<file path="src/rtl/s100_bus_exerciser.sv">
// S-100 bus exerciser: generates address/data patterns and emulated bus
// strobes for a four-state read/write cycle, paced by a prescaler or by single-steps.
module s100_bus_exerciser #(
    parameter int unsigned ADDR_W     = 20,
    parameter int unsigned DATA_W     = 8,
    parameter int unsigned PRESCALE_W = 24,
    parameter int unsigned HB_LOG2    = 8
) (
    input  logic                  pll0_2MHz,
    input  logic                  s100_n_RESET,
    input  logic                  pll0_LOCKED,
    input  logic [PRESCALE_W-1:0] prescale,
    input  logic [1:0]            mode,
    input  logic                  run,
    input  logic                  step,
    output logic [ADDR_W-1:0]     S100adr,
    output logic [DATA_W-1:0]     s100_DO,
    output logic [7:0]            sbcLEDS,
    output logic                  s100_pSYNC,
    output logic                  s100_pSTVAL,
    output logic                  s100_pDBIN,
    output logic                  s100_n_pWR,
    output logic                  s100_sMWRT,
    output logic                  busy,
    output logic                  overrun,
    output logic                  seg7_dp
);

    typedef enum logic [1:0] {
        ST_IDLE   = 2'd0,
        ST_SYNC   = 2'd1,
        ST_STATUS = 2'd2,
        ST_DATA   = 2'd3
    } state_t;

    state_t                  state;
    logic [PRESCALE_W-1:0]   pcnt;
    logic                    step_q;
    logic                    pending;
    logic                    cyc_wr;
    logic                    wr_next;
    logic [ADDR_W-1:0]       bin;
    logic [ADDR_W-1:0]       walk;
    logic [HB_LOG2-1:0]      hb_cnt;

    logic                    tick_c;
    logic                    start_c;
    logic [ADDR_W-1:0]       bin_nxt;
    logic [ADDR_W-1:0]       walk_nxt;
    logic [ADDR_W-1:0]       adr_nxt;

    // Tick source: prescaler terminal count while running, step rising edge while stopped
    always_comb begin
        tick_c = 1'b0;
        if (pll0_LOCKED) begin
            if (run) begin
                tick_c = (pcnt >= prescale);
            end else begin
                tick_c = step & ~step_q;
            end
        end
    end

    // A cycle starts from IDLE on a tick or leftover pending, or straight out of DATA when pending
    always_comb begin
        start_c = ((state == ST_IDLE) && (tick_c || pending)) ||
                  ((state == ST_DATA) && pending);
    end

    // Pattern generator: next counter, walking register and address for the selected mode
    always_comb begin
        bin_nxt  = bin;
        walk_nxt = walk;
        adr_nxt  = bin;
        case (mode)
            2'b00: begin
                bin_nxt = bin + ADDR_W'(1);
                adr_nxt = bin_nxt;
            end
            2'b01: begin
                bin_nxt = bin - ADDR_W'(1);
                adr_nxt = bin_nxt;
            end
            2'b10: begin
                walk_nxt = {walk[ADDR_W-2:0], walk[ADDR_W-1]};
                adr_nxt  = walk_nxt;
            end
            default: begin
                bin_nxt = bin + ADDR_W'(1);
                adr_nxt = bin_nxt ^ (bin_nxt >> 1);
            end
        endcase
    end

    // Prescaler: counts only while free-running with a locked PLL, otherwise parked at zero
    always_ff @(posedge pll0_2MHz or negedge s100_n_RESET) begin
        if (!s100_n_RESET) begin
            pcnt <= '0;
        end else if (run && pll0_LOCKED) begin
            pcnt <= (pcnt >= prescale) ? '0 : pcnt + PRESCALE_W'(1);
        end else begin
            pcnt <= '0;
        end
    end

    // Step edge history
    always_ff @(posedge pll0_2MHz or negedge s100_n_RESET) begin
        if (!s100_n_RESET) begin
            step_q <= 1'b0;
        end else begin
            step_q <= step;
        end
    end

    // Bus FSM with registered strobes, pending/overrun tracking, pattern load and heartbeat
    always_ff @(posedge pll0_2MHz or negedge s100_n_RESET) begin
        if (!s100_n_RESET) begin
            state       <= ST_IDLE;
            pending     <= 1'b0;
            overrun     <= 1'b0;
            cyc_wr      <= 1'b0;
            wr_next     <= 1'b0;
            bin         <= '0;
            walk        <= ADDR_W'(1);
            S100adr     <= '0;
            s100_DO     <= '0;
            sbcLEDS     <= 8'hFF;
            s100_pSYNC  <= 1'b0;
            s100_pSTVAL <= 1'b1;
            s100_pDBIN  <= 1'b0;
            s100_n_pWR  <= 1'b1;
            s100_sMWRT  <= 1'b0;
            busy        <= 1'b0;
            hb_cnt      <= '0;
            seg7_dp     <= 1'b0;
        end else begin
            case (state)
                ST_IDLE: begin
                    if (tick_c || pending) begin
                        state      <= ST_SYNC;
                        pending    <= pending & tick_c;
                        s100_pSYNC <= 1'b1;
                        busy       <= 1'b1;
                    end
                end
                ST_SYNC: begin
                    state       <= ST_STATUS;
                    s100_pSYNC  <= 1'b0;
                    s100_pSTVAL <= 1'b0;
                    s100_sMWRT  <= cyc_wr;
                    if (tick_c) begin
                        if (pending) overrun <= 1'b1;
                        else         pending <= 1'b1;
                    end
                end
                ST_STATUS: begin
                    state       <= ST_DATA;
                    s100_pSTVAL <= 1'b1;
                    s100_pDBIN  <= ~cyc_wr;
                    s100_n_pWR  <= ~cyc_wr;
                    if (tick_c) begin
                        if (pending) overrun <= 1'b1;
                        else         pending <= 1'b1;
                    end
                end
                default: begin
                    s100_pDBIN <= 1'b0;
                    s100_n_pWR <= 1'b1;
                    s100_sMWRT <= 1'b0;
                    hb_cnt     <= hb_cnt + HB_LOG2'(1);
                    if (&hb_cnt) seg7_dp <= ~seg7_dp;
                    if (pending) begin
                        state      <= ST_SYNC;
                        pending    <= 1'b0;
                        s100_pSYNC <= 1'b1;
                        if (tick_c) overrun <= 1'b1;
                    end else begin
                        state <= ST_IDLE;
                        busy  <= 1'b0;
                        if (tick_c) pending <= 1'b1;
                    end
                end
            endcase

            if (start_c) begin
                bin     <= bin_nxt;
                walk    <= walk_nxt;
                S100adr <= adr_nxt;
                s100_DO <= bin_nxt[DATA_W-1:0];
                sbcLEDS <= ~bin_nxt[7:0];
                cyc_wr  <= wr_next;
                wr_next <= ~wr_next;
            end
        end
    end

endmodule

</file>
<file path="config.mk">
export PLATFORM = asap7
export DESIGN_NAME = s100_bus_exerciser
export DESIGN_NICKNAME = d
export VERILOG_FILES = /design/src/rtl/s100_bus_exerciser.sv
export SDC_FILE = /design/constraint.sdc
export NUM_CORES = 1
export LEC_CHECK = 0
export BUFFER_PORTS_ARGS = -buffer_cell BUFx4_ASAP7_75t_R
export CORE_UTILIZATION = 54
export CORNER = WC
export CTS_CLUSTER_DIAMETER = 50
export DETAILED_ROUTE_END_ITERATION = 8
export PLACE_DENSITY = 0.8
export SYNTH_ARGS = -nofsm -noshare
export SYNTH_HDL_FRONTEND = slang
export SYNTH_SLANG_ARGS = --single-unit
</file>
<file path="constraint.sdc">
# times in ps, capacitances in fF
create_clock -name pll0_2MHz -period 920 [get_ports pll0_2MHz]
set_input_delay 92 -clock pll0_2MHz [delete_from_list [all_inputs] [get_ports pll0_2MHz]]
set_output_delay 92 -clock pll0_2MHz [all_outputs]
set_load 1 [all_outputs]
</file>
<file path="asap7_excerpts/config.mk">
# Some lines of asap7/config.mk
# The design's config.mk overrides what is set with ?=.
export DONT_USE_CELLS          = *x1p*_ASAP7* *xp*_ASAP7*
export DONT_USE_CELLS          += SDF* ICG*
export MIN_ROUTING_LAYER       ?= M2
export MIN_CLK_ROUTING_LAYER   ?= M4
export MAX_ROUTING_LAYER       ?= M7
</file>
<file path="asap7_excerpts/tech.lef">
# Some lines of asap7/lef/asap7_tech_1x_201209.lef
LAYER M1
  TYPE ROUTING ;
  DIRECTION VERTICAL ;
  PITCH 0.036 ;
  WIDTH 0.018 ;
END M1
LAYER M2
  TYPE ROUTING ;
  DIRECTION HORIZONTAL ;
  WIDTH 0.018 ;
  PITCH 0.045 0.036 ;
END M2
LAYER M3
  TYPE ROUTING ;
  DIRECTION VERTICAL ;
  PITCH 0.036 ;
  WIDTH 0.018 ;
END M3
LAYER M4
  TYPE ROUTING ;
  DIRECTION HORIZONTAL ;
  PITCH 0.048 ;
  WIDTH 0.024 ;
END M4
LAYER M5
  TYPE ROUTING ;
  DIRECTION VERTICAL ;
  PITCH 0.048 ;
  WIDTH 0.024 ;
END M5
LAYER M6
  TYPE ROUTING ;
  DIRECTION HORIZONTAL ;
  PITCH 0.064 ;
  WIDTH 0.032 ;
END M6
LAYER M7
  TYPE ROUTING ;
  DIRECTION VERTICAL ;
  PITCH 0.064 ;
  WIDTH 0.032 ;
  TYPE ROUTING ;
  DIRECTION VERTICAL ;
END M7
# Some lines of asap7/lef/asap7sc7p5t_28_R_1x_220121a.lef
SITE asap7sc7p5t
  CLASS CORE ;
  SIZE 0.054 BY 0.270 ;
END asap7sc7p5t
</file>
<file path="asap7_excerpts/setRC.tcl">
# Some lines of asap7/setRC.tcl
# kohm/um and fF/um, for estimates until the routed wires are extracted.
set_layer_rc -layer M2 -resistance 4.62311E-02 -capacitance 1.84542E-01
set_layer_rc -layer M3 -resistance 3.63251E-02 -capacitance 1.53955E-01
set_layer_rc -layer M4 -resistance 2.03083E-02 -capacitance 1.89434E-01
set_layer_rc -layer M5 -resistance 1.93005E-02 -capacitance 1.71593E-01
set_layer_rc -layer M6 -resistance 1.18619E-02 -capacitance 1.76146E-01
set_layer_rc -layer M7 -resistance 1.25311E-02 -capacitance 1.47030E-01
set_wire_rc -signal -resistance 3.23151E-02 -capacitance 1.73323E-01
set_wire_rc -clock -resistance 5.13971E-02 -capacitance 1.44549E-01
</file>
<file path="asap7_excerpts/cells.lib">
/* Excerpt of the cell library that the flow read, with its values unchanged. It holds, for a
   selection of cell families, the type with the most total area after synthesis of the first run.
   Some cells of the worst setup path after synthesis of the first run are included. Delay tables
   are given for some arcs of that path, cut to the rows and columns near its slews and loads. Of an
   arc's conditions, only those that set its delay on the path are kept. All files have the units
   and conditions of the first. Other cells, attributes and tables are omitted. */
/* asap7/lib/NLDM/asap7sc7p5t_AO_RVT_SS_nldm_211120.lib.gz */
library (asap7sc7p5t_AO_RVT_SS_nldm_211120) {
  delay_model : table_lookup;
  capacitive_load_unit (1,ff);
  leakage_power_unit : "1pW";
  time_unit : "1ps";
  voltage_unit : "1V";
  nom_temperature : 100;
  nom_voltage : 0.63;
  operating_conditions (PVT_0P63V_100C) {
    process : 1;
    temperature : 100;
    voltage : 0.63;
  }
  cell (AOI21x1_ASAP7_75t_R) {
    area : 0.11664;
    leakage_power () {
      value : 1808.77;
    }
    pin (Y) {
      direction : output;
      function : "(!A1 * !B) + (!A2 * !B)";
    }
    pin (A1) {
      direction : input;
      capacitance : 1.02945;
      rise_capacitance : 1.02081;
      fall_capacitance : 1.02945;
    }
    pin (A2) {
      direction : input;
      capacitance : 0.885352;
      rise_capacitance : 0.885352;
      fall_capacitance : 0.883103;
    }
    pin (B) {
      direction : input;
      capacitance : 1.06635;
      rise_capacitance : 1.06635;
      fall_capacitance : 1.06424;
    }
  }
}
/* asap7/lib/NLDM/asap7sc7p5t_SEQ_RVT_SS_nldm_220123.lib */
library (asap7sc7p5t_SEQ_RVT_SS_nldm_220123) {
  lu_table_template (delay_template_7x7) {
    variable_1 : input_net_transition;
    variable_2 : total_output_net_capacitance;
  }
  cell (DFFASRHQNx1_ASAP7_75t_R) {
    area : 0.37908;
    leakage_power () {
      value : 4004.39;
    }
    pin (QN) {
      direction : output;
      function : "IQN";
      timing () {
        related_pin : "CLK";
        timing_sense : non_unate;
        timing_type : rising_edge;
        cell_fall (delay_template_7x7) {
          index_1 ("5, 10");
          index_2 ("1.44, 2.88, 5.76, 11.52");
          values ( \
            "89.6984, 103.894, 124.444, 157.11", \
            "91.5516, 105.75, 126.286, 158.988" \
          );
        }
      }
    }
    pin (CLK) {
      direction : input;
      capacitance : 0.433982;
      rise_capacitance : 0.433982;
      fall_capacitance : 0.433396;
    }
    pin (D) {
      direction : input;
      capacitance : 0.527811;
      rise_capacitance : 0.527811;
      fall_capacitance : 0.521693;
    }
    pin (RESETN) {
      direction : input;
      capacitance : 0.704025;
      rise_capacitance : 0.704025;
      fall_capacitance : 0.701066;
    }
    pin (SETN) {
      direction : input;
      capacitance : 1.02641;
      rise_capacitance : 1.02641;
      fall_capacitance : 1.0259;
    }
    ff (IQN,IQNN) {
      clear : "!SETN";
      clocked_on : "CLK";
      next_state : "!D";
      preset : "!RESETN";
    }
  }
}
/* asap7/lib/NLDM/asap7sc7p5t_SIMPLE_RVT_SS_nldm_211120.lib.gz */
library (asap7sc7p5t_SIMPLE_RVT_SS_nldm_211120) {
  lu_table_template (delay_template_7x7_x1) {
    variable_1 : input_net_transition;
    variable_2 : total_output_net_capacitance;
  }
  cell (AND2x2_ASAP7_75t_R) {
    area : 0.08748;
    pin (Y) {
      direction : output;
      function : "(A * B)";
      timing () {
        related_pin : "B";
        timing_sense : positive_unate;
        timing_type : combinational;
        cell_rise (delay_template_7x7_x1) {
          index_1 ("5, 10, 20");
          index_2 ("1.44, 2.88");
          values ( \
            "27.9971, 33.6814", \
            "29.6422, 35.3243", \
            "32.8624, 38.5289" \
          );
        }
      }
    }
    pin (A) {
      direction : input;
      capacitance : 0.447496;
      rise_capacitance : 0.447496;
      fall_capacitance : 0.437154;
    }
    pin (B) {
      direction : input;
      capacitance : 0.490388;
      rise_capacitance : 0.489888;
      fall_capacitance : 0.490388;
    }
  }
  cell (AND3x1_ASAP7_75t_R) {
    area : 0.08748;
    leakage_power () {
      value : 1507.8;
    }
    pin (Y) {
      direction : output;
      function : "(A * B * C)";
    }
    pin (A) {
      direction : input;
      capacitance : 0.548668;
      rise_capacitance : 0.547046;
      fall_capacitance : 0.548668;
    }
    pin (B) {
      direction : input;
      capacitance : 0.511133;
      rise_capacitance : 0.511133;
      fall_capacitance : 0.501984;
    }
    pin (C) {
      direction : input;
      capacitance : 0.510343;
      rise_capacitance : 0.510343;
      fall_capacitance : 0.499426;
    }
  }
  cell (OR3x1_ASAP7_75t_R) {
    area : 0.08748;
    pin (Y) {
      direction : output;
      function : "(A) + (B) + (C)";
      timing () {
        related_pin : "C";
        timing_sense : positive_unate;
        timing_type : combinational;
        cell_fall (delay_template_7x7_x1) {
          index_1 ("10, 20, 40, 80");
          index_2 ("0.72, 1.44, 2.88, 5.76");
          values ( \
            "44.2832, 49.8127, 58.8612, 74.3498", \
            "46.2898, 51.8108, 60.8392, 76.32", \
            "49.9615, 55.4759, 64.4735, 79.9924", \
            "55.8616, 61.5917, 70.8082, 86.4769" \
          );
        }
      }
    }
    pin (A) {
      direction : input;
      capacitance : 0.549179;
      rise_capacitance : 0.549179;
      fall_capacitance : 0.548439;
    }
    pin (B) {
      direction : input;
      capacitance : 0.510903;
      rise_capacitance : 0.504309;
      fall_capacitance : 0.510903;
    }
    pin (C) {
      direction : input;
      capacitance : 0.511424;
      rise_capacitance : 0.50249;
      fall_capacitance : 0.511424;
    }
  }
  cell (OR5x1_ASAP7_75t_R) {
    area : 0.11664;
    pin (Y) {
      direction : output;
      function : "(A) + (B) + (C) + (D) + (E)";
      timing () {
        related_pin : "D";
        timing_sense : positive_unate;
        timing_type : combinational;
        cell_fall (delay_template_7x7_x1) {
          index_1 ("40, 80");
          index_2 ("1.44, 2.88, 5.76, 11.52");
          values ( \
            "82.9926, 94.1743, 112.245, 143.154", \
            "88.6694, 99.8168, 117.873, 148.839" \
          );
        }
      }
    }
    pin (A) {
      direction : input;
      capacitance : 0.483058;
      rise_capacitance : 0.483058;
      fall_capacitance : 0.480976;
    }
    pin (B) {
      direction : input;
      capacitance : 0.434739;
      rise_capacitance : 0.428503;
      fall_capacitance : 0.434739;
    }
    pin (C) {
      direction : input;
      capacitance : 0.433194;
      rise_capacitance : 0.425076;
      fall_capacitance : 0.433194;
    }
    pin (D) {
      direction : input;
      capacitance : 0.434474;
      rise_capacitance : 0.424912;
      fall_capacitance : 0.434474;
    }
    pin (E) {
      direction : input;
      capacitance : 0.47167;
      rise_capacitance : 0.461119;
      fall_capacitance : 0.47167;
    }
  }
  cell (XNOR2x2_ASAP7_75t_R) {
    area : 0.16038;
    leakage_power () {
      value : 3279.96;
    }
    pin (Y) {
      direction : output;
      function : "(A * B) + (!A * !B)";
    }
    pin (A) {
      direction : input;
      capacitance : 0.902191;
      rise_capacitance : 0.901377;
      fall_capacitance : 0.902191;
    }
    pin (B) {
      direction : input;
      capacitance : 0.858791;
      rise_capacitance : 0.858791;
      fall_capacitance : 0.773648;
    }
  }
  cell (XOR2x2_ASAP7_75t_R) {
    area : 0.16038;
    pin (Y) {
      direction : output;
      function : "(A * !B) + (!A * B)";
      timing () {
        related_pin : "B";
        timing_sense : negative_unate;
        timing_type : combinational;
        when : "A";
        cell_rise (delay_template_7x7_x1) {
          index_1 ("20, 40, 80");
          index_2 ("1.44, 2.88");
          values ( \
            "53.2917, 59.2748", \
            "59.9333, 65.8999", \
            "69.838, 75.7896" \
          );
        }
      }
    }
    pin (A) {
      direction : input;
      capacitance : 0.847255;
      rise_capacitance : 0.783507;
      fall_capacitance : 0.847255;
    }
    pin (B) {
      direction : input;
      capacitance : 0.901156;
      rise_capacitance : 0.901156;
      fall_capacitance : 0.893152;
    }
  }
}
</file>
Cells and area after synthesis of the first run, for the excerpt's cell types
Cells by type: DFFASRHQNx1 (number 114, area 43.215 µm²); XNOR2x2 (number 46, area 7.377 µm²); AOI21x1 (number 44, area 5.132 µm²); AND3x1 (number 55, area 4.811 µm²); OR3x1 (number 43, area 3.762 µm²); XOR2x2 (number 19, area 3.047 µm²); AND2x2 (number 26, area 2.274 µm²); OR5x1 (number 6, area 0.700 µm²); other types (26) (number 461, area 43.463 µm²); total (number 814, area 113.782 µm²).

Worst setup path after synthesis of the first run, arc by arc
Ideal clock, no wire load.

Path type: register to register. Launch clock arrival: 0.0 ps.

Arcs: DFFASRHQNx1 (arc CLK to QN, transitions rise to fall, input slew 0.0 ps, output load 3.68 fF, cell delay 107.7 ps, arrival at the output 107.7 ps); OR5x1 (arc D to Y, transitions fall to fall, input slew 67.6 ps, output load 3.37 fF, cell delay 101.1 ps, arrival at the output 208.9 ps); OR5x1 (arc D to Y, transitions fall to fall, input slew 53.8 ps, output load 3.38 fF, cell delay 99.3 ps, arrival at the output 308.1 ps); OR5x1 (arc D to Y, transitions fall to fall, input slew 54.1 ps, output load 2.78 fF, cell delay 95.4 ps, arrival at the output 403.5 ps); OR3x1 (arc C to Y, transitions fall to fall, input slew 48.4 ps, output load 2.42 fF, cell delay 62.9 ps, arrival at the output 466.5 ps); OR3x1 (arc C to Y, transitions fall to fall, input slew 36.5 ps, output load 2.27 fF, cell delay 60.0 ps, arrival at the output 526.5 ps); XOR2x2 (arc B to Y, transitions fall to rise, input slew 35.1 ps, output load 0.49 fF, cell delay 54.4 ps, arrival at the output 580.8 ps); AND2x2 (arc B to Y, transitions rise to rise, input slew 14.9 ps, output load 0.53 fF, cell delay 27.6 ps, arrival at the output 608.4 ps).

Data arrival time: 608.4 ps. Required time: 886.1 ps. Slack: 277.6 ps.

==> results by group, run 1 <==
Run status
  – Status: complete, no violations

Global route
  – Vias in the first global route: 7,366
  – All-Layer GR Usage: 10.4%
  – GRT Residual Overflow: 0
  – Maximum number of pins on one net before global-route repair: 65
  – Global-route wire length before repair: 3640 µm

Worst hold path
  – Capture endpoint of the worst hold path: step_q$_DFF_PN0_
  – Beginning of the worst hold path: step
  – Hold/Removal Path Class: in2reg
  – Instance count along the most critical hold path: 2

Pwr
  – Worst IR Drop VDD: 0.00156 V
  – Power density relative to cell area: 4140 nW/µm²
  – Static Leakage: 1350 nW

Layout
  – Relative area change from synthesis to final layout: 14.4%
  – Non-Filler Cell Area, Final: 130 µm²
  – Layout cell share with drive strength beyond 1: 34.5%
  – Nets: 988
  – Fraction of the core area covered by cells at the end of the flow: 62.8%
  – Count of inserted antenna diode cells: 0

STA
  – Final count of pins violating max slew: 0
  – Clock tree skew after final layout: 8.46 ps
  – Setup repair after global routing missed its margin: no
  – Maximum operating frequency: 1440 MHz
  – Setup-violating endpoint count in the final report: 0
  – Min Clock Period, post-route: 696 ps
  – Final hold slack: 8.82 ps
  – Final setup TNS: 0 ps
  – Worst slew margin relative to its limit: 15.6%
  – Final worst-path cycle share: 75.7%
  – Final Hold Fails: 0
  – Transition time at the pin with the least slew margin: 270 ps

Floorplan
  – Die span in y: 16.5 µm
  – Floorplan Core Area: 207 µm²
  – Initial core utilization: 54.9%
  – Cell row count: 53
  – Top Ports: 75
  – Die Outline Area: 273 µm²
  – Die X-Extent: 16.5 µm

Worst setup path
  – Buffer and inverter count on the worst path: 2
  – Startpoint of the worst register-to-register path: pcnt[14]$_DFF_PN0_
  – Worst endpoint required time: 1005 ps
  – Crit path max fanout: 41
  – Critical path's most frequent cell: AOI211x1_ASAP7_75t_R
  – Crit path arrival time: 781 ps
  – Stage delay of the slowest cell on the critical path: 129 ps
  – Kind of end point of the critical path: flop
  – Worst r2r path cells: 9
  – Critical Path Source Type: flop
  – Path type of the worst setup path: reg2reg
  – Critical-path cell with the highest stage delay: DFFASRHQNx1_ASAP7_75t_R
  – CP top delay family: compound AO/OA/AOI/OAI gates
  – R2R Setup Slk: 224 ps
  – Endpoint of the most critical register-to-register path: walk[11]$_DFFE_PN0P_
  – Sequence of cells on the critical path: AO22x1 -> OR5x1 -> OR4x1 -> AOI211x1 -> AOI211x1 -> BUFx3 -> AO21x1 -> BUFx2 -> AOI21x1

Clock network
  – Number of H-tree levels: 4
  – CTS max path bufs: 2
  – CTS tree: done
  – Clock transition at the register clock pins on the worst setup and hold paths after CTS: 21 ps
  – Library cell used as clock root buffer: BUFx4_ASAP7_75t_R
  – Total setup buffers inserted after CTS: 0
  – Num CTS Buffers: 17
  – Skew-Pair Late Insertion Delay: 125 ps
  – Clock Sink Count: 114

Drt
  – Antenna Violating Nets Remaining: 0
  – Total Routed Length: 2270 µm
  – M3 wire length: 1130 µm
  – Vias per cell: 7.77
  – Via count: 8,341
  – Routed wl M4: 275 µm
  – Number of design rule violations left after detail routing: 0
  – Starting DRC count in detailed routing: 302
  – Count of TritonRoute iterations in the first routing pass: 4
  – Wire length per cell after detailed routing: 2.12 µm
  – Length of routed wiring on M2: 819 µm

Placed design
  – Number of port buffers: 74
  – RePlAce Congestion: 0.575
  – Total placed instance area: 125 µm²
  – Total half-perimeter wirelength after legalization and detailed placement: 1530 µm

Yosys
  – Sequential cell area fraction in the yosys report: 38.0%
  – Total of flip-flops plus latches after synthesis: 114
  – Average instance area after synthesis: 0.140 µm²
  – Synth unique cells: 34
  – Instance count of the mapped netlist: 814
  – Yosys Warn Count: 1
  – Cell area after synthesis: 114 µm²

Job
  – Max Cap Violations: 0
## synth_stat cells
cell type,number,share of area [%]
AND2x2_ASAP7_75t_R,26,2.0
OA211x2_ASAP7_75t_R,41,4.2
AOI211x1_ASAP7_75t_R,4,0.62
AO211x2_ASAP7_75t_R,4,0.82
OR4x1_ASAP7_75t_R,14,1.3
OAI21x1_ASAP7_75t_R,20,2.1
NAND3x1_ASAP7_75t_R,1,0.14
TIEHIx1_ASAP7_75t_R,1,0.038
OAI22x1_ASAP7_75t_R,5,0.64
AOI21x1_ASAP7_75t_R,44,4.5
OR3x1_ASAP7_75t_R,43,3.3
AND5x1_ASAP7_75t_R,4,0.41
AND3x1_ASAP7_75t_R,55,4.2
BUFx2_ASAP7_75t_R,66,4.2
OR5x1_ASAP7_75t_R,6,0.62
INVx1_ASAP7_75t_R,70,2.7
XNOR2x2_ASAP7_75t_R,46,6.5
BUFx3_ASAP7_75t_R,5,0.38
AO32x1_ASAP7_75t_R,12,1.2
OA22x2_ASAP7_75t_R,8,1.0
AO221x1_ASAP7_75t_R,13,1.7
OA222x2_ASAP7_75t_R,7,1.1
AO22x1_ASAP7_75t_R,7,0.81
AND4x1_ASAP7_75t_R,3,0.27
MAJx2_ASAP7_75t_R,4,0.46
AOI221x1_ASAP7_75t_R,1,0.18
DFFASRHQNx1_ASAP7_75t_R,114,38
AO21x1_ASAP7_75t_R,40,3.1
NAND2x1_ASAP7_75t_R,42,3.2
NOR2x1_ASAP7_75t_R,15,1.2
OA21x2_ASAP7_75t_R,39,3.5
AOI22x1_ASAP7_75t_R,7,0.90
XOR2x2_ASAP7_75t_R,19,2.7
OR2x2_ASAP7_75t_R,28,2.2
## layout by cell type, fill, tap and decap left out, types with 6 or more instances in the layout
cell type / netlist / routed
OA222x2_ASAP7_75t_R: 7 / 7
AO22x1_ASAP7_75t_R: 7 / 7
OR2x2_ASAP7_75t_R: 28 / 28
BUFx10_ASAP7_75t_R: 0 / 21
INVx1_ASAP7_75t_R: 70 / 70
NAND2x1_ASAP7_75t_R: 42 / 42
AND2x2_ASAP7_75t_R: 26 / 26
OAI21x1_ASAP7_75t_R: 20 / 20
NOR2x1_ASAP7_75t_R: 15 / 15
OA211x2_ASAP7_75t_R: 41 / 41
AND3x1_ASAP7_75t_R: 55 / 55
AO32x1_ASAP7_75t_R: 12 / 12
XNOR2x2_ASAP7_75t_R: 46 / 46
XOR2x2_ASAP7_75t_R: 19 / 19
OR3x1_ASAP7_75t_R: 43 / 43
AO221x1_ASAP7_75t_R: 13 / 13
AO21x1_ASAP7_75t_R: 40 / 40
OR4x1_ASAP7_75t_R: 14 / 14
OA21x2_ASAP7_75t_R: 39 / 39
OR5x1_ASAP7_75t_R: 6 / 6
AOI22x1_ASAP7_75t_R: 7 / 7
TIEHIx1_ASAP7_75t_R: 1 / 114
AOI21x1_ASAP7_75t_R: 44 / 44
OA22x2_ASAP7_75t_R: 8 / 8
BUFx4_ASAP7_75t_R: 0 / 74
DFFASRHQNx1_ASAP7_75t_R: 114 / 114
## what timing repair did
action	in CTS	in global routing
gates resized for setup	0	0
hold endpoints to repair	2	0
hold buffers	2	0
## where the power goes
| group | internal, mW | total [mW] | switching (mW) |
|---|---|---|---|
| logic | 0.126 | 0.227 | 0.100 |
| registers | 0.139 | 0.175 | 0.0356 |
| clock network | 0.0883 | 0.138 | 0.0491 |
## registers in the layout (all words and copies together), names as in the netlist, 2 cells and up
name	flops
pcnt	24
S100adr	20
bin	20
walk	20
hb_cnt	8
sbcLEDS	8
state	2
## cells by family after synthesis
group,share of synthesized area (%)
xor gates and xnor gates,9.16
AOI/OAI and AO/OA,26.3
adders and majority gates,0.461
other,0.0384
buffers and inverters,7.30
and+or+nand+nor,18.8
DFF,38.0
## routing by layer
layer,up-vias,part of all wire [%],global-route usage [%]
M1,3049,-,-
M2,4626,36,24.9
M3,605,50,20.5
M4,61,12,3.11
M5,0,2.2,2.31
M6,0,0,0
M7,-,0,0
## cell type report
class,count,area [µm²]
Timing Repair Buffer,82,8.22
Fill cell,1076,77.0
Multi-Input combinational cell,558,62.2
Inverter,70,3.06
Tie cell,114,4.99
Clock buffer,25,4.91
Sequential cell,114,43.2
Clock inverter,5,0.437
Tap cell,106,3.09
## how the worst max path moves through the flow
stage / from / end / slack, ps / cells after the start
floorplan: pcnt[1]$_DFF_PN0_ / pcnt[22]$_DFF_PN0_ / 278 / 7
global placement: pcnt[14]$_DFF_PN0_ / walk[14]$_DFFE_PN0P_ / 240 / 9
detailed placement: pcnt[14]$_DFF_PN0_ / walk[11]$_DFFE_PN0P_ / 232 / 9
CTS: pcnt[14]$_DFF_PN0_ / walk[3]$_DFFE_PN0P_ / 225 / 9
global route: pcnt[14]$_DFF_PN0_ / walk[9]$_DFFE_PN0P_ / 204 / 9
finish: pcnt[14]$_DFF_PN0_ / walk[11]$_DFFE_PN0P_ / 224 / 9
## worst reg2reg max path, stage delays in order (launching register included)
cell and delay [ps]:
DFFASRHQNx1_ASAP7_75t_R 129, AO22x1_ASAP7_75t_R 54, OR5x1_ASAP7_75t_R 78, OR4x1_ASAP7_75t_R 65, AOI211x1_ASAP7_75t_R 35, AOI211x1_ASAP7_75t_R 42
BUFx3_ASAP7_75t_R 86, AO21x1_ASAP7_75t_R 53, BUFx2_ASAP7_75t_R 80, AOI21x1_ASAP7_75t_R 35
## stage by stage
stage | setup WS (ps) | cells | power (mW)
floorplan | 278 | 927 | 0.356
detailed placement | 232 | 1042 | 0.403
global route | 204 | 1074 | 0.558
finish | 224 | 1074 | 0.539
CTS | 225 | 1074 | 0.540
global placement | 240 | 1042 | 0.400
Note: power is estimated with default switching activity, not from simulation.
==> run 2: changes to the inputs <==
- clock period: 920 -> 645 ps (I/O delays scaled with it)
==> run 2 against run 1 <==
Core utilization up 2.0 points. Count of clock-buffer cells in the layout up 1. Sequential share of layout area is 1.0 points lower. Non-clock buffer count is 57 higher. Critical path depth rose by 1. Hold slack got worse by 2.9 ps. First-iteration DRC count fell by 19%. Via count up 1.7%. Global-route usage increased by 0.34 points. Critical endpoint is now S100adr[13]$_DFFE_PN0P_. Highest routed layer unchanged.
==> results by group, run 2 (synthesis results as in run 1) <==
Floorplan
  – Die span in y: 16.5 µm (unchanged)
  – Cell row count: 53 (unchanged)
  – Top Ports: 75 (unchanged)
  – Floorplan Core Area: 207 µm² (unchanged)
  – Die X-Extent: 16.5 µm (unchanged)
  – Initial core utilization: 54.9% (unchanged)
  – Die Outline Area: 273 µm² (unchanged)

Global route
  – All-Layer GR Usage: 10.7% (+0.34 points)
  – Global-route wire length before repair: 3750 µm (+3.1%)
  – GRT Residual Overflow: 0 (unchanged)
  – Vias in the first global route: 7,652 (+3.9%)
  – Maximum number of pins on one net before global-route repair: 71 (+9.2%)

Pwr
  – Power density relative to cell area: 5770 nW/µm² (+39%)
  – Total design power: 0.775 mW (+44%)
  – Internal power of the cells: 0.507 mW (+44%)
  – Combinational share of power: 45.8% (+3.8 points)
  – Worst IR Drop VDD: 0.00229 V (+47%)
  – Switching Power: 0.267 mW (+44%)
  – Static Leakage: 1430 nW (+6.3%)
  – Share of total power in the clock network: 24.4% (-1.1 points)
  – Sequential group share of total power: 29.8% (-2.7 points)
  – Switch share: 34.4% (+0.14 points)

Drt
  – Number of design rule violations left after detail routing: 0 (unchanged)
  – Vias per cell: 7.49 (-3.6%)
  – Wire length per cell after detailed routing: 2.03 µm (-4.1%)
  – Total Routed Length: 2300 µm (+1.1%)
  – Via count: 8,486 (+1.7%)
  – Count of TritonRoute iterations in the first routing pass: 4 (unchanged)
  – Antenna Violating Nets Remaining: 0 (unchanged)
  – Starting DRC count in detailed routing: 246 (-19%)

Layout
  – Most frequent cells in the layout: DFFASRHQNx1_ASAP7_75t_R, TIEHIx1_ASAP7_75t_R, BUFx4_ASAP7_75t_R
  – Largest Register: pcnt
  – Filler-free cell count of the finished design: 1,133 (+5.5%)
  – Fraction of the core area covered by cells at the end of the flow: 64.9% (+2.0 points)
  – Flip-flop count of the largest register after layout: 24 (unchanged)
  – Final-layout fill cell count: 1,083 (+0.65%)
  – Nets: 1,045 (+5.8%)
  – Relative area change from synthesis to final layout: 18.1%
  – Count of inserted antenna diode cells: 0 (unchanged)
  – Layout cell share with drive strength beyond 1: 38.3% (+3.8 points)

STA
  – Final worst-path cycle share: 93.4% (+18 points)
  – Final hold slack: 5.88 ps (-2.94 ps)
  – Transition time at the pin with the least slew margin: 272 ps (+2.42 ps)
  – Min Clock Period, post-route: 602 ps (-93.9 ps)
  – Final setup TNS: 0 ps (unchanged)
  – Setup-violating endpoint count in the final report: 0 (unchanged)
  – Final count of pins violating max slew: 0 (unchanged)
  – Maximum operating frequency: 1660 MHz (+16%)
  – Final Hold Fails: 0 (unchanged)
  – Worst slew margin relative to its limit: 14.9% (-0.76 points)
  – Setup repair after global routing missed its margin: no
  – Clock tree skew after final layout: 7.65 ps (-0.806 ps)

Placed design
  – Number of port buffers: 74 (unchanged)
  – RePlAce Congestion: 0.576 (+0.24%)
  – Placed cells: 1,097 (+5.3%)
  – Total half-perimeter wirelength after legalization and detailed placement: 1660 µm (+8.2%)

Clock network
  – Num CTS Buffers: 17 (unchanged)
  – Number of H-tree levels: 4 (unchanged)
  – CTS max path bufs: 2 (unchanged)
  – Library cell used as clock root buffer: BUFx4_ASAP7_75t_R
  – Skew-Pair Late Insertion Delay: 123 ps (-3 ps)
  – CTS tree: done
  – Clock Sink Count: 114 (unchanged)
  – Clock transition at the register clock pins on the worst setup and hold paths after CTS: 21 ps (about the same)

Worst setup path
  – Startpoint of the worst register-to-register path: pcnt[14]$_DFF_PN0_
  – Path type of the worst setup path: reg2reg
  – Kind of end point of the critical path: flop
  – Crit path max fanout: 18 (-56%)
  – Stage delay of the slowest cell on the critical path: 112 ps (-17 ps)
  – Sequence of cells on the critical path: AO22x1 -> OR5x1 -> OR4x1 -> AOI211x1 -> AOI211x1 -> BUFx6f -> NAND2x1 -> BUFx6f -> BUFx2 -> AOI21x1
  – Worst endpoint required time: 755 ps (-250 ps)
  – Critical Path Source Type: flop
  – First element of the critical path: pcnt[14]$_DFF_PN0_
  – Crit path arrival time: 712 ps (-69 ps)
  – Critical-path cell with the highest stage delay: DFFASRHQNx1_ASAP7_75t_R

Worst hold path
  – Hold/Removal Path Class: in2async

Run status
  – Status: complete, no violations

Job
  – Max Cap Violations: 0 (unchanged)
==> run 2: cell types whose count changed in the layout (fill, tap and decap cells not counted), sizes merged <==
cell,before,now
INV,75,76
BUF,107,165
==> run 2: cell type report <==
cell class,count,area [µm²],share of cell area [%]
Tie cell,114,4.99,3.71
Clock inverter,6,0.481,0.358
Tap cell,106,3.09,2.30
Clock buffer,26,4.75,3.54
Timing Repair Buffer,139,12.6,9.34
Multi-Input combinational cell,558,62.2,46.3
Sequential cell,114,43.2,32.2
Inverter,70,3.06,2.28
==> run 2: per-stage QoR <==
stage,instance area [µm²],setup WS (ps)
after global placement,129,40.9
after global routing,134,19.8
after detailed placement,129,32.9
final,134,42.6
after floorplan,119,2.64
after CTS,134,25.8
==> run 2: power groups by stage <==
| stage | Clock [mW] | Combinational (mW) | Sequential [mW] |
|---|---|---|---|
| 2_1_floorplan | 0 | 0.285 | 0.221 |
| 3_3_place_gp | 0 | 0.350 | 0.232 |
| 3_5_place_dp | 0 | 0.354 | 0.232 |
| 4_1_cts | 0.190 | 0.355 | 0.230 |
| 5_1_grt | 0.197 | 0.373 | 0.233 |
| 6_report | 0.189 | 0.355 | 0.231 |
==> run 2: per-layer routing <==
layer | GRT usage, % | routed length [µm] | vias up
M7 | 0 | 0 | -
M6 | 0 | 0 | 0
M5 | 2.60 | 56 | 0
M4 | 2.71 | 263 | 63
M3 | 21.5 | 1160 | 598
M2 | 25.6 | 824 | 4660
M1 | - | - | 3165
==> run 2: worst max-delay path, delay by kind of cell, from the launching register on <==
family	cells	cell delay, ps
and+or+nand+nor	3	166
AOI/OAI and AO/OA	4	154
DFF	1	112
buffers and inverters	3	149
==> run 2: final timing paths <==
path                                            to  slack, ps  cells past startpoint
max in group asynchronous      bin[14]$_DFFE_PN0P_        450                      3
min                             pcnt[16]$_DFF_PN0_          6                      2
max                        S100adr[13]$_DFFE_PN0P_         43                     10
min in group pll0_2MHz            step_q$_DFF_PN0_         11                      3
min reg2reg                 sbcLEDS[6]$_DFFE_PN1P_         83                      1
max reg2reg                S100adr[13]$_DFFE_PN0P_         43                     10
==> run 2: what timing repair did <==
action                                  4_1_cts  5_1_grt
endpoints found under the hold margin        58        0
hold buffers                                  3        0
setup buffers                                 0        1
gates resized for setup                       0        0
endpoints found under the setup margin        0        6
==> run 3: changes to the inputs <==
- PLACE_DENSITY: 0.8 -> 0.75
==> run 3 against run 2 <==
The flow now finishes with violations (negative hold slack). Worst setup slack lost 3.3 ps. Hold slack lost 6.7 ps. Via count grew 0.48%. Count of clock-buffer cells in the layout shrank 6. Combinational power is essentially flat. Critical path type unchanged.
==> results by group, run 3 (synthesis results as in run 1) <==
Drt
  – Routed wl M4: 259 µm (-1.5%)
  – Via count: 8,527 (+0.48%)
  – Antenna Violating Nets Remaining: 0 (unchanged)
  – Starting DRC count in detailed routing: 249 (+1.2%)
  – Wire length per cell after detailed routing: 2.06 µm (+1.5%)
  – Vias per cell: 7.53 (+0.57%)
  – Count of TritonRoute iterations in the first routing pass: 4 (unchanged)
  – Number of design rule violations left after detail routing: 0 (unchanged)
  – Total Routed Length: 2330 µm (+1.4%)
  – Length of routed wiring on M2: 859 µm (+4.2%)
  – M3 wire length: 1160 µm (+0.78%)

Layout
  – Footprint of the multi-input gates: 62.2 µm² (unchanged)
  – Fraction of the core area covered by cells at the end of the flow: 64.8% (-0.12 points)
  – Largest Register: pcnt
  – Final-layout fill cell count: 1,098 (+1.4%)
  – Count of inserted antenna diode cells: 0 (unchanged)
  – Flip-flop count of the largest register after layout: 24 (unchanged)
  – Filler-free cell count of the finished design: 1,132 (-0.088%)
  – Nets: 1,045 (unchanged)
  – Non-Filler Cell Area, Final: 134 µm² (-0.18%)
  – Most frequent cells in the layout: DFFASRHQNx1_ASAP7_75t_R, TIEHIx1_ASAP7_75t_R, BUFx4_ASAP7_75t_R
  – Layout cell share with drive strength beyond 1: 38.2% (-0.060 points)
  – Total area of sequential cells: 43.2 µm² (unchanged)
  – Relative area change from synthesis to final layout: 17.9%

Global route
  – Global-route wire length before repair: 3740 µm (-0.11%)
  – Vias in the first global route: 7,725 (+0.95%)
  – All-Layer GR Usage: 10.6% (-0.061 points)
  – Maximum number of pins on one net before global-route repair: 73 (+2.8%)
  – GRT Residual Overflow: 0 (unchanged)

Placed design
  – Total placed instance area: 129 µm² (+0.18%)
  – Placed cells: 1,098 (+0.091%)
  – RePlAce Congestion: 0.591 (+2.6%)
  – Number of port buffers: 74 (unchanged)
  – Pre-CTS setup slack: 52.7 ps (+19.8 ps)
  – Total half-perimeter wirelength after legalization and detailed placement: 1690 µm (+1.9%)

Worst setup path
  – Critical-path cell with the highest stage delay: DFFASRHQNx1_ASAP7_75t_R
  – Kind of end point of the critical path: flop
  – Critical Path Source Type: flop
  – CP top delay family: simple AND/OR/NAND/NOR gates
  – Path length in cells of the critical path: 8 (-2)
  – Worst r2r path cells: 8 (-2)
  – Crit path arrival time: 695 ps (-17 ps)
  – Path type of the worst setup path: reg2reg
  – Sequence of cells on the critical path: AND2x2 -> OR4x1 -> OR3x1 -> AOI211x1 -> AOI211x1 -> BUFx5 -> AO21x1 -> XNOR2x2
  – First element of the critical path: pcnt[17]$_DFF_PN0_
  – Crit path max fanout: 24 (+6)
  – Critical path's most frequent cell: AOI211x1_ASAP7_75t_R
  – Buffer and inverter count on the worst path: 1 (-2)
  – Capture point of the critical path: bin[1]$_DFFE_PN0P_
  – Stage delay of the slowest cell on the critical path: 121 ps (+9 ps)
  – Endpoint of the most critical register-to-register path: bin[1]$_DFFE_PN0P_
  – Startpoint of the worst register-to-register path: pcnt[17]$_DFF_PN0_
  – R2R Setup Slk: 39 ps (-3 ps)
  – Worst endpoint required time: 734 ps (-20 ps)

STA
  – Final setup TNS: 0 ps (unchanged)
  – Final count of pins violating max slew: 0 (unchanged)
  – Clock tree skew after final layout: 9.11 ps (+1.46 ps)
  – Setup-violating endpoint count in the final report: 0 (unchanged)
  – Worst slew margin relative to its limit: 18.4% (+3.5 points)
  – Worst-case setup margin in the final layout: 39.3 ps (-3.33 ps)
  – Setup repair after global routing missed its margin: no
  – Transition time at the pin with the least slew margin: 261 ps (-11.3 ps)
  – Min Clock Period, post-route: 606 ps (+3.33 ps)
  – Final worst-path cycle share: 93.9% (+0.52 points)
  – Final Hold Fails: 1 (+1)
  – Maximum operating frequency: 1650 MHz (-0.55%)
  – Final hold slack: -0.784 ps (-6.67 ps)

Floorplan
  – Initial core utilization: 54.9% (unchanged)
  – Die span in y: 16.5 µm (unchanged)
  – Die Outline Area: 273 µm² (unchanged)
  – Top Ports: 75 (unchanged)
  – Floorplan Core Area: 207 µm² (unchanged)
  – Cell row count: 53 (unchanged)
  – Die X-Extent: 16.5 µm (unchanged)

Pwr
  – Power density relative to cell area: 5710 nW/µm² (-1.0%)
  – Static Leakage: 1430 nW (-0.18%)
  – Worst IR Drop VDD: 0.00208 V (-9.4%)

Clock network
  – Post-CTS sizing: 0 (unchanged)
  – Number of H-tree levels: 4 (unchanged)
  – CTS max path bufs: 2 (unchanged)
  – Skew-Pair Late Insertion Delay: 124 ps (about the same)
  – Clock transition at the register clock pins on the worst setup and hold paths after CTS: 24 ps (+3 ps)
  – CTS tree: done
  – Num CTS Buffers: 17 (unchanged)
  – Library cell used as clock root buffer: BUFx4_ASAP7_75t_R
  – Clock Sink Count: 114 (unchanged)

Job
  – Max Cap Violations: 0 (unchanged)

Run status
  – Status: finished with violations
  – Violations in the final reports: negative hold slack

Worst hold path
  – Hold/Removal Path Class: in2async
-- run 3: cell types whose count changed in the layout (fill, tap and decap cells not counted), sizes merged --
cell,previous run,this run
BUF,165,159
INV,76,81
-- run 3: worst min-delay path by stage --
stage / from / end / slack [ps]
2_1_floorplan: s100_n_RESET / s100_n_pWR$_DFFE_PN1N_ / 22
3_5_place_dp: sbcLEDS[1]$_DFFE_PN1P_ / sbcLEDS[1]$_DFFE_PN1P_ / 83
3_3_place_gp: sbcLEDS[6]$_DFFE_PN1P_ / sbcLEDS[6]$_DFFE_PN1P_ / 82
4_1_cts: step / step_q$_DFF_PN0_ / 6
5_1_grt: s100_n_RESET / S100adr[15]$_DFFE_PN0P_ / 0.1
6_report: s100_n_RESET / S100adr[15]$_DFFE_PN0P_ / -0.8
-- run 3: where the power goes --
group / switching [mW] / internal (mW) / leakage (nW)
registers: 0.0313 / 0.198 / 278
logic: 0.166 / 0.188 / 1060
clock network: 0.0736 / 0.106 / 96.5
total: 0.271 / 0.493 / 1430
-- run 3: area by class of cell --
cell class | count | share of cell area [%]
Timing Repair Buffer | 139 | 9.43
Clock buffer | 20 | 2.95
Tie cell | 114 | 3.72
Sequential cell | 114 | 32.2
Tap cell | 106 | 2.30
Clock inverter | 11 | 0.707
Multi-Input combinational cell | 558 | 46.4
Inverter | 70 | 2.28
-- run 3: per-stage QoR --
| step | hold slack, ps | power (mW) |
|---|---|---|
| floorplan | 21.7 | 0.507 |
| global placement | 81.8 | 0.584 |
| detailed placement | 83.2 | 0.587 |
| CTS | 6.02 | 0.767 |
| global route | 0.120 | 0.793 |
| finish | -0.784 | 0.765 |
-- run 3: timing repair --
action	4_1_cts	5_1_grt
setup endpoints to repair	0	0
hold buffers	3	0
setup buffers	0	0
endpoints found under the hold margin	62	0
-- run 3: metal layers --
layer | share of wire (%) | global-route usage [%]
M2 | 37 | 25.2
M7 | 0 | 0
M3 | 50 | 21.5
M6 | 0 | 0
M4 | 11 | 2.71
M5 | 2.1 | 2.54
